### src/rtl/i2c_fifo_write_engine.sv
// I2C master write engine: pops bytes from the TX FIFO read port and shifts them out
// MSB-first on open-drain SCL/SDA, framed by START/STOP with per-byte ACK checking.
module i2c_fifo_write_engine #(
    parameter int DATA_SIZE = 8,
    parameter int CLK_DIV   = 4
) (
    input  logic                 read_clk,
    input  logic                 read_reset_n,
    input  logic                 enable,
    input  logic [DATA_SIZE-1:0] read_data,
    input  logic                 read_empty,
    output logic                 read_increment,
    input  logic                 sda_in,
    output logic                 scl_out,
    output logic                 sda_out,
    output logic                 busy,
    output logic                 byte_done,
    output logic                 ack_error
);

    localparam int QW = (CLK_DIV > 2) ? $clog2(CLK_DIV) : 1;
    localparam int BW = (DATA_SIZE > 2) ? $clog2(DATA_SIZE) : 1;
    localparam logic [QW-1:0] QMAX = QW'(CLK_DIV - 1);
    localparam logic [BW-1:0] BMAX = BW'(DATA_SIZE - 1);

    typedef enum logic [2:0] {IDLE, START, LOAD, SEND, ACK, STOP} state_t;

    state_t               state;
    state_t               state_nxt;
    logic [QW-1:0]        qcnt;
    logic [1:0]           quarter;
    logic [BW-1:0]        bit_cnt;
    logic [DATA_SIZE-1:0] shift_reg;
    logic                 ack_sample;
    logic                 sda_last;
    logic                 timing_on;
    logic                 q_wrap;
    logic                 slot_end;
    logic                 q2_first;
    logic                 accept;
    logic                 load_pop;

    // LOAD is a single cycle outside the slot timing, so the quarter counter idles there
    assign timing_on = (state == START) || (state == SEND) || (state == ACK) || (state == STOP);
    assign q_wrap    = (qcnt == QMAX);
    assign slot_end  = q_wrap && (quarter == 2'd3);
    assign q2_first  = (quarter == 2'd2) && (qcnt == '0);
    assign accept    = (state == IDLE) && enable && !read_empty;
    assign load_pop  = (state == LOAD) && !read_empty;

    always_ff @(posedge read_clk or negedge read_reset_n) begin
        if (!read_reset_n) begin
            state <= IDLE;
        end else begin
            state <= state_nxt;
        end
    end

    always_comb begin
        state_nxt      = state;
        scl_out        = 1'b1;
        sda_out        = 1'b1;
        read_increment = 1'b0;
        busy           = (state != IDLE);
        case (state)
            IDLE: begin
                if (enable && !read_empty) state_nxt = START;
            end
            START: begin
                sda_out = (quarter < 2'd2);
                if (slot_end) state_nxt = LOAD;
            end
            LOAD: begin
                scl_out = 1'b0;
                sda_out = sda_last;
                if (!read_empty) begin
                    read_increment = 1'b1;
                    state_nxt      = SEND;
                end else begin
                    state_nxt = STOP;
                end
            end
            SEND: begin
                scl_out = quarter[0] ^ quarter[1];
                sda_out = shift_reg[DATA_SIZE-1];
                if (slot_end && (bit_cnt == '0)) state_nxt = ACK;
            end
            ACK: begin
                scl_out = quarter[0] ^ quarter[1];
                if (slot_end) state_nxt = ack_sample ? STOP : LOAD;
            end
            STOP: begin
                scl_out = (quarter != 2'd0);
                sda_out = (quarter == 2'd3);
                if (slot_end) state_nxt = IDLE;
            end
            default: state_nxt = IDLE;
        endcase
    end

    always_ff @(posedge read_clk or negedge read_reset_n) begin
        if (!read_reset_n) begin
            qcnt       <= '0;
            quarter    <= 2'd0;
            bit_cnt    <= '0;
            ack_error  <= 1'b0;
            byte_done  <= 1'b0;
            ack_sample <= 1'b0;
            sda_last   <= 1'b1;
        end else begin
            if (!timing_on) begin
                qcnt    <= '0;
                quarter <= 2'd0;
            end else begin
                qcnt <= q_wrap ? '0 : qcnt + 1'b1;
                if (q_wrap) quarter <= quarter + 2'd1;
            end
            if (load_pop) begin
                bit_cnt <= BMAX;
            end else if ((state == SEND) && slot_end) begin
                bit_cnt <= bit_cnt - 1'b1;
            end
            if ((state == ACK) && q2_first) ack_sample <= sda_in;
            if (accept) begin
                ack_error <= 1'b0;
            end else if ((state == ACK) && slot_end && ack_sample) begin
                ack_error <= 1'b1;
            end
            byte_done <= (state == ACK) && slot_end && !ack_sample;
            // LOAD re-drives whatever SDA level the previous cycle ended with
            sda_last  <= sda_out;
        end
    end

    always_ff @(posedge read_clk) begin
        if (load_pop) begin
            shift_reg <= read_data;
        end else if ((state == SEND) && slot_end) begin
            shift_reg <= shift_reg << 1;
        end
    end

endmodule

### config.mk
export PLATFORM = asap7
export DESIGN_NAME = i2c_fifo_write_engine
export DESIGN_NICKNAME = d
export VERILOG_FILES = /design/src/rtl/i2c_fifo_write_engine.sv
export SDC_FILE = /design/constraint.sdc
export NUM_CORES = 1
export LEC_CHECK = 0
export BUFFER_PORTS_ARGS = -buffer_cell BUFx2_ASAP7_75t_R
export CAP_MARGIN = 10
export CORE_AREA = 0.5 0.5 6.3 6.5
export CORNER = TC
export CTS_CLUSTER_SIZE = 24
export DETAILED_ROUTE_END_ITERATION = 8
export DIE_AREA = 0 0 6.8 7
export GPL_TIMING_DRIVEN = 0
export HOLD_SLACK_MARGIN = 15.0
export PLACE_DENSITY_LB_ADDON = 0.25
export RECOVER_POWER = 25
export SYNTH_ARGS = -nofsm -noshare
export SYNTH_HDL_FRONTEND = slang
export SYNTH_SLANG_ARGS = --single-unit
### constraint.sdc
# times in ps, capacitances in fF
create_clock -name read_clk -period 310 [get_ports read_clk]
set_clock_uncertainty 10 [all_clocks]
set_input_delay 46.5 -clock read_clk [delete_from_list [all_inputs] [get_ports read_clk]]
set_output_delay 46.5 -clock read_clk [all_outputs]
set_load 5 [all_outputs]
======== Word level (Yosys, flattened, before mapping) ========
Index checks and enable logic that the tools add are counted.
cells by class
  order comparisons ....................... 1
  muxes and demuxes ....................... 22
  equality and inequality tests ........... 14
  add/sub/neg operators ................... 3
  bitwise operators ....................... 1
  reduce and logical (&&, ||, !) cells .... 26
operator list
  cell                 count
  $mux 3               9
  $pmux 3 s6           1
  $mux 8               2
  $logic_and 1x1->1    12
  $mux 2               4
  $eq 2x2->1 const B   3
  $eq 3x2->1 const B   2
  $eq 3x3->1 const B   2
  $logic_not 3->1      2
  $ne 2x1->1 const B   3
  $ne 2x2->1 const B   3
  $reduce_bool 2->1    3
  $reduce_and 5->1     1
  $add 2x1->2 const B  2
  $mux 1               4
  $pmux 1 s4           1
  $eq 3x1->1 const B   1
  $logic_or 1x1->1     3
  $pmux 1 s3           1
  $reduce_bool 3->1    1
  $sub 3x1->3 const B  1
  $logic_not 1->1      2
  $logic_not 2->1      1
  $lt 2x2->1 const B   1
  other kinds (2)      2
storage, ports and cells
  bits of input ports ..................... 13
  register bits after elaboration ......... 22

======== Longest topological paths before layout ========
Gate-level depths: netlist of run 1.
  depth in word-level cells ............... 6
  mapped depth ............................ 6

======== Worst setup path after synthesis of run 1 ========
OpenSTA, ideal clock, no wires.
  path kind ............................... register -> register
  start point ............................. reg qcnt[1]
  end point ............................... reg bit_cnt[2]
  stages on the path, launching flop included .. 6
  setup slack ............................. 33.2 ps
  period minus slack after synthesis ...... 276.8 ps
  arrival ................................. 258.1 ps
  data required time ...................... 291.3 ps
  cell sequence ........................... DFFASRHQNx1 OR4x1 BUFx6f OR5x1 OR3x1 AO21x2
on the way
  word-level cells in the longest chain between the ends .. 4
RTL lines
  what                                RTL line  RTL
  start, declared                     30        logic [QW-1:0] qcnt;
  start signal, assigned              115       qcnt <= q_wrap ? '0 : qcnt + 1'b1;
  $eq 2x2->1                          45        assign q_wrap = (qcnt == QMAX);
  $logic_and 1x1->1                   46        assign slot_end = q_wrap && (quarter == 2'd3);
  $logic_and 1x1->1                   120       end else if ((state == SEND) && slot_end) begin
  $reduce_bool 2->1 (no source line)  n/a
  end signal, assigned                121       bit_cnt <= bit_cnt - 1'b1;
  end, declared                       32        logic [BW-1:0] bit_cnt;
No other way between the ends.
A chain may end at the register's enable or synchronous reset.

======== Worst setup path after layout of run 1 ========
  start point ............................. reg state[1]
  end point ............................... out sda_out
on the way
  word-level cells in the longest chain between the ends .. 2
RTL lines
  what                                      RTL line  RTL
  start, declared                           28        state_t state;
  start signal, assigned                    55        state <= state_nxt;
  $eq 3x3->1, or another cell as far along  65        case (state)
  $pmux 1 s4 *                              65
  end, declared                             15        output logic sda_out,
Mark *: on every way between the ends. The rest lies on a longest branch, timed or not.

==> metrics.yaml, run 1 <==
status:
  status: "finished, violations left"
  violations: "setup timing"
sta:
  final.setup.worst_slack_ps: -9.08
  slew_violations: 0
  fin_crit_sh_pct: 103
  max_freq_ghz: 3.13
  fin_crit_ps: 319
  relSlewSlack_pct: 79.9
  rsz0062_at_grt: "true"
  worst_slew_pin_slew_ps: 64.4
  hold_viol_final: 0
  setup_viol: 1
setup_path:
  cp-end-kind: "primary output"
  cp.arrival_ps: 263
  critical_path_class: "register to primary output"
  r2r_cells: 6
  start_kind: "register"
  r2r-end: "shift_reg[2]"
  required_ps: 254
  reg2reg_slack_ps: 6
  cp-endpoint: "sda_out"
  cp-startpoint: "state[1]"
  r2r-start: "quarter[1]"
  critPathMaxFanout: 4
yosys:
  synth-compound-area-share_pct: 19.5
  ys_ff_latch: 22
  yosysSeqAreaShare_pct: 41.8
  synth-xor-area-share_pct: 2.71
  synthSimpleGateAreaFrac_pct: 27.5
  synth-main-ff-cell: "DFFASRHQNx1"
  synth_comb_area_leader: "simple AND/OR/NAND/NOR gates"
  netlist_instances: 137
  synthAdderAreaFrac_pct: 0
  ys_warn_count: 1
  netlist_area_um2: 18.3
  yosys.cell_types.count: 35
  ys_async_sr_fraction_pct: 63.6
  syn_area_per_cell_um2: 0.133
clocking:
  cts_tree: "built"
  tritoncts.num_buffers: 3
  clkLatencyLatePin_ps: 48
  clock_sinks: 22
  clk_path_buf_depth: 2
  h-tree-depth: 1
  cts_root_buf: "BUFx2"
  clkTransAtPathRegs_ps: 38
floorplan:
  die_h_um: 7
  rows: 22
  floorplan.initialDensity_pct: 53.7
  core_um2: 34.0
  die_w_um: 6.80
  fp.dieArea_um2: 47.6
  io_pins: 19
min_path:
  hold_class: "input pin to async pin"
final_layout:
  antenna_cells: 0
  fin_nets: 214
  fin_cells: 244
  regArea_um2: 7.64
  num-fill-cells: 165
  largest_reg_flops: 8
  area.growth.synth_to_final_pct: 33.5
  drive_above_1_share_pct: 42.5
  multiInputGateArea_um2: 9.13
power:
  power_frac_clock_pct: 8.7
  pwr_density_cell_mw_per_mm2: 19500
  p_int_mw: 0.293
  leakagePower_nw: 19.4
  p_sw_mw: 0.184
  sw_frac_of_total_pct: 38.5
  finalPower_mw: 0.476
  power_frac_comb_pct: 59.8
  peakVddDrop_uv: 14400
  power.share.sequential_pct: 31.5
placement:
  placedCellCount: 212
  hpwl_um: 235
  gp_congestion: 0.496
  portBuffers: 18
global_routing:
  grt_pass1_vias: 1434
  grt.overflow.total: 0
  top_usage_layer: "M2"
  use_m3_pct: 20.9
  grtUsageTotal_pct: 9.92
  grt_use_m2_pct: 23.1
  grt_pass1_wl_um: 596
  grt.m4_usage_pct: 1.77
  grt_max_degree: 15
route:
  wl_per_cell_um: 1.42
  via_count: 1502
  dr.pass1.iters: 4
  drc_errors: 0
  drt_iter0_drc: 36
  routed_wl_um: 347
  ant_nets: 0
  viasPerCell: 6.16
run:
  drv_cap: 0
critical path, stage by stage (launching register included):
cell and delay [ps]:
DFFASRHQNx1 85, BUFx6f 30, AND2x4 17, AO21x1 20, AO32x1 33, BUFx3 26
area by class of cell:
| class | count | area share, % |
|---|---|---|
| multi-input combinational | 87 | 37.4 |
| sequential | 22 | 31.3 |
| timing repair buffer | 46 | 14.9 |
| tap | 44 | 5.26 |
| inverter | 21 | 4.12 |
| buffer | 6 | 3.05 |
| tie | 14 | 2.51 |
| clock buffer | 4 | 1.37 |
timing repair:
action	in CTS	in global routing
hold buffers	12	0
endpoints found under the setup margin	3	3
setup buffers	7	8
pin swaps	3	4
endpoints found under the hold margin	24	0
gates cloned	1	0
gates resized for setup	14	1
cell usage in the layout, fill, tap and decap left out, types with 2 or more instances in the layout:
cell type    count
AND2x2           9
AND3x1          11
AND4x2           2
AO21x1          10
AO221x1          2
AO32x1           2
AOI21x1          2
BUFx2           32
BUFx3           18
BUFx4f           2
BUFx6f           4
DFFASRHQNx1     14
DFFHQNx1         8
INVx1           17
INVx2            3
NAND2x1          8
NOR2x1           5
OA211x2          4
OA21x2           2
OAI21x1          3
OR3x1            6
OR4x1            2
OR5x1            5
TIEHIx1         14
worst min-delay path by stage:
stage                      start      endpoint  cells past startpoint
CTS                 read_reset_n       qcnt[0]                      3
floorplan           read_reset_n      sda_last                      0
finish              read_reset_n       qcnt[0]                      3
detailed placement  read_reset_n       qcnt[0]                      1
global route        read_reset_n    quarter[0]                      3
global placement    shift_reg[1]  shift_reg[1]                      1
cell families (layout without fill, tap and decap cells):
kind of cell,count (synthesis),in the layout
xor gates and xnor gates,3,3
and+or+nand+nor,53,53
buffers and inverters,27,77
other,1,14
DFF,22,22
AOI/OAI and AO/OA,31,31
stage by stage:
step                      hold WS, ps  cell area, um^2  setup TNS, ps  utilization [%]  setup WS (ps)
after detailed placement         45.4             21.4              0             63.0           19.8
after global placement           44.9             21.4              0             63.0           21.7
after CTS                        17.3             23.7          -7.85             69.6          -7.85
final                            16.7             24.4          -9.08             71.7          -9.08
after floorplan                  9.83             18.8              0                -           33.2
after global routing             18.3             24.4          -17.4             71.7          -16.3
synth_stat cells, types with 3 or more instances:
master        n  area [um^2]
INVx1        21        0.919
DFFASRHQNx1  14         5.31
AND3x1       11        0.962
AND2x2       10        0.875
AO21x1       10        0.875
DFFHQNx1      8         2.33
NAND2x1       8        0.700
OR3x1         6        0.525
NOR2x1        5        0.437
OR5x1         5        0.583
OA211x2       4        0.467
BUFx2         3        0.219
OAI21x1       3        0.350
routing by layer:
layer,up-vias,wire [um]
M3,102,185
M7,-,0
M5,0,8
M4,12,31
M1,589,-
M6,0,0
M2,799,122
power by group through the flow:
stage	sequential, mW	combinational [mW]	clock, mW
2_1_floorplan	0.152	0.198	0
3_3_place_gp	0.156	0.227	0
3_5_place_dp	0.157	0.229	0
4_1_cts	0.152	0.265	0.0420
5_1_grt	0.152	0.295	0.0434
6_report	0.150	0.285	0.0414
Power figures use the tool's default switching activity.
==> inputs of run 2 (changes only) <==
--- a/config.mk
+++ b/config.mk
@@ -14,7 +14,7 @@
 export DIE_AREA = 0 0 6.8 7
 export GPL_TIMING_DRIVEN = 0
 export HOLD_SLACK_MARGIN = 15.0
-export PLACE_DENSITY_LB_ADDON = 0.25
+export PLACE_DENSITY = 0.78
 export RECOVER_POWER = 25
 export SYNTH_ARGS = -nofsm -noshare
 export SYNTH_HDL_FRONTEND = slang
==> run 2 against run 1 <==
  * The flow still finishes with violations (setup timing)
  * Utilization fell by 0.56 points
  * Clock-buffer cell count did not move
  * Sequential share of layout area rose by 0.25 points
  * Via count fell by 1.4%
  * Sequential power barely moved
  * Routed wire length rose by 2.0%
  * Critical path type unchanged
  * Critical endpoint unchanged
  * Largest cell class unchanged
  * Highest routed layer unchanged
==> metrics.yaml, run 2 (synthesis results as in run 1) <==
power:
  leakagePower_nw: 19.2
  power_frac_clock_pct: 8.7
  sw_frac_of_total_pct: 38.9
  power_frac_comb_pct: 59.2
  pwr_density_cell_mw_per_mm2: 19400
  finalPower_mw: 0.471
  p_sw_mw: 0.183
  power.share.sequential_pct: 32.1
  p_int_mw: 0.288
  peakVddDrop_uv: 13400
setup_path:
  critPathMaxFanout: 6
  cp.arrival_ps: 258
  cp-end-kind: "primary output"
  r2r-end: "bit_cnt[2]"
  cp-startpoint: "state[0]"
  start_kind: "register"
  reg2reg_slack_ps: 4
  r2r-start: "quarter[1]"
  r2r_cells: 6
  required_ps: 254
  critical_path_class: "register to primary output"
  cp-endpoint: "sda_out"
clocking:
  tritoncts.num_buffers: 3
  h-tree-depth: 1
  clk_path_buf_depth: 2
  cts_root_buf: "BUFx2"
  clkLatencyLatePin_ps: 48
  clock_sinks: 22
  clkTransAtPathRegs_ps: 38
  cts_tree: "built"
global_routing:
  grt.m4_usage_pct: 2.14
  top_usage_layer: "M2"
  grtUsageTotal_pct: 10.4
  grt_pass1_vias: 1439
  grt_use_m2_pct: 23.1
  grt_pass1_wl_um: 623
  use_m3_pct: 23.1
  grt_max_degree: 15
  grt.overflow.total: 0
route:
  wl_per_cell_um: 1.47
  drt_iter0_drc: 29
  dr.pass1.iters: 3
  via_count: 1481
  drc_errors: 0
  viasPerCell: 6.15
  ant_nets: 0
  routed_wl_um: 354
final_layout:
  largest_reg_flops: 8
  final_common_cell: "BUFx2"
  design_area_um2: 24.2
  num-fill-cells: 167
  final_cell_mix: "30 x BUFx2, 17 x INVx1, 16 x BUFx3, 14 x DFFASRHQNx1, 14 x TIEHIx1"
  regArea_um2: 7.64
  area.growth.synth_to_final_pct: 32.5
  antenna_cells: 0
  fin_nets: 211
  multiInputGateArea_um2: 9.07
  drive_above_1_share_pct: 41.6
placement:
  hpwl_um: 236
  portBuffers: 18
  post_dp_cell_area_um2: 21.4
  gp_congestion: 0.502
sta:
  final.setup.worst_slack_ps: -4.97
  max_freq_ghz: 3.17
  setup_viol: 2
  tns_ps: -5.34
  hold_viol_final: 0
  fin_crit_ps: 315
  worst_slew_pin_slew_ps: 64.4
  rsz0062_at_grt: "true"
  relSlewSlack_pct: 79.9
  slew_violations: 0
  fin_crit_sh_pct: 102
floorplan:
  floorplan.initialDensity_pct: 53.7
  die_w_um: 6.80
  core_um2: 34.0
  rows: 22
  io_pins: 19
  die_h_um: 7
  fp.dieArea_um2: 47.6
min_path:
  hold_class: "input pin to async pin"
status:
  violations: "setup timing"
  status: "finished, violations left"
run:
  drv_cap: 0
-- run 2: area by class of cell --
class,count,share of cell area (%)
inverters,21,4.22
flip-flops and latches,22,31.6
plain buffers,6,3.13
repair buffers,43,14.4
tie cells,14,2.53
clock buffers,4,1.39
multi-input cells,87,37.5
well taps,44,5.30
-- run 2: power groups by stage --
| stage | clock network, mW | logic [mW] | registers [mW] |
|---|---|---|---|
| finish | 0.0412 | 0.279 | 0.151 |
| global route | 0.0441 | 0.290 | 0.153 |
| CTS | 0.0422 | 0.266 | 0.151 |
| detailed placement | 0 | 0.230 | 0.156 |
| global placement | 0 | 0.227 | 0.156 |
| floorplan | 0 | 0.198 | 0.152 |
-- run 2: critical path: stages (launching register included) --
cell	delay (ps)
DFFASRHQNx1	85
BUFx3	36
OR3x1	28
AO32x1	34
BUFx3	26
-- run 2: worst min-delay path by stage --
stage               slack, ps          from      endpoint  depth (start not counted)
floorplan                  10  read_reset_n      sda_last                          0
global placement           45  read_reset_n      state[2]                          1
detailed placement         46  read_reset_n      state[2]                          1
CTS                        17  read_reset_n      state[2]                          3
global route               18  read_data[0]  shift_reg[0]                          3
finish                     17  read_reset_n     ack_error                          3
-- run 2: repair_timing --
item / CTS / global route
pin swaps: 2 / 3
hold buffers: 12 / 0
endpoints found under the setup margin: 3 / 6
setup buffers: 9 / 4
gates resized for setup: 16 / 2
hold endpoints to repair: 24 / 0
-- run 2: through the flow --
stage	hold slack [ps]	cells	setup slack [ps]	utilization (%)
2_1_floorplan	9.83	150	33.2	-
3_3_place_gp	44.8	212	21.7	63.0
6_report	16.8	241	-4.97	71.2
5_1_grt	17.6	241	-10.6	71.2
3_5_place_dp	45.5	212	21.4	63.0
4_1_cts	16.7	237	-2.29	70.0
-- run 2: per-layer routing --
layer,wire length [um],vias up
M7,0,-
M1,-,583
M3,197,81
M4,27,11
M5,5,0
M6,0,0
M2,123,806
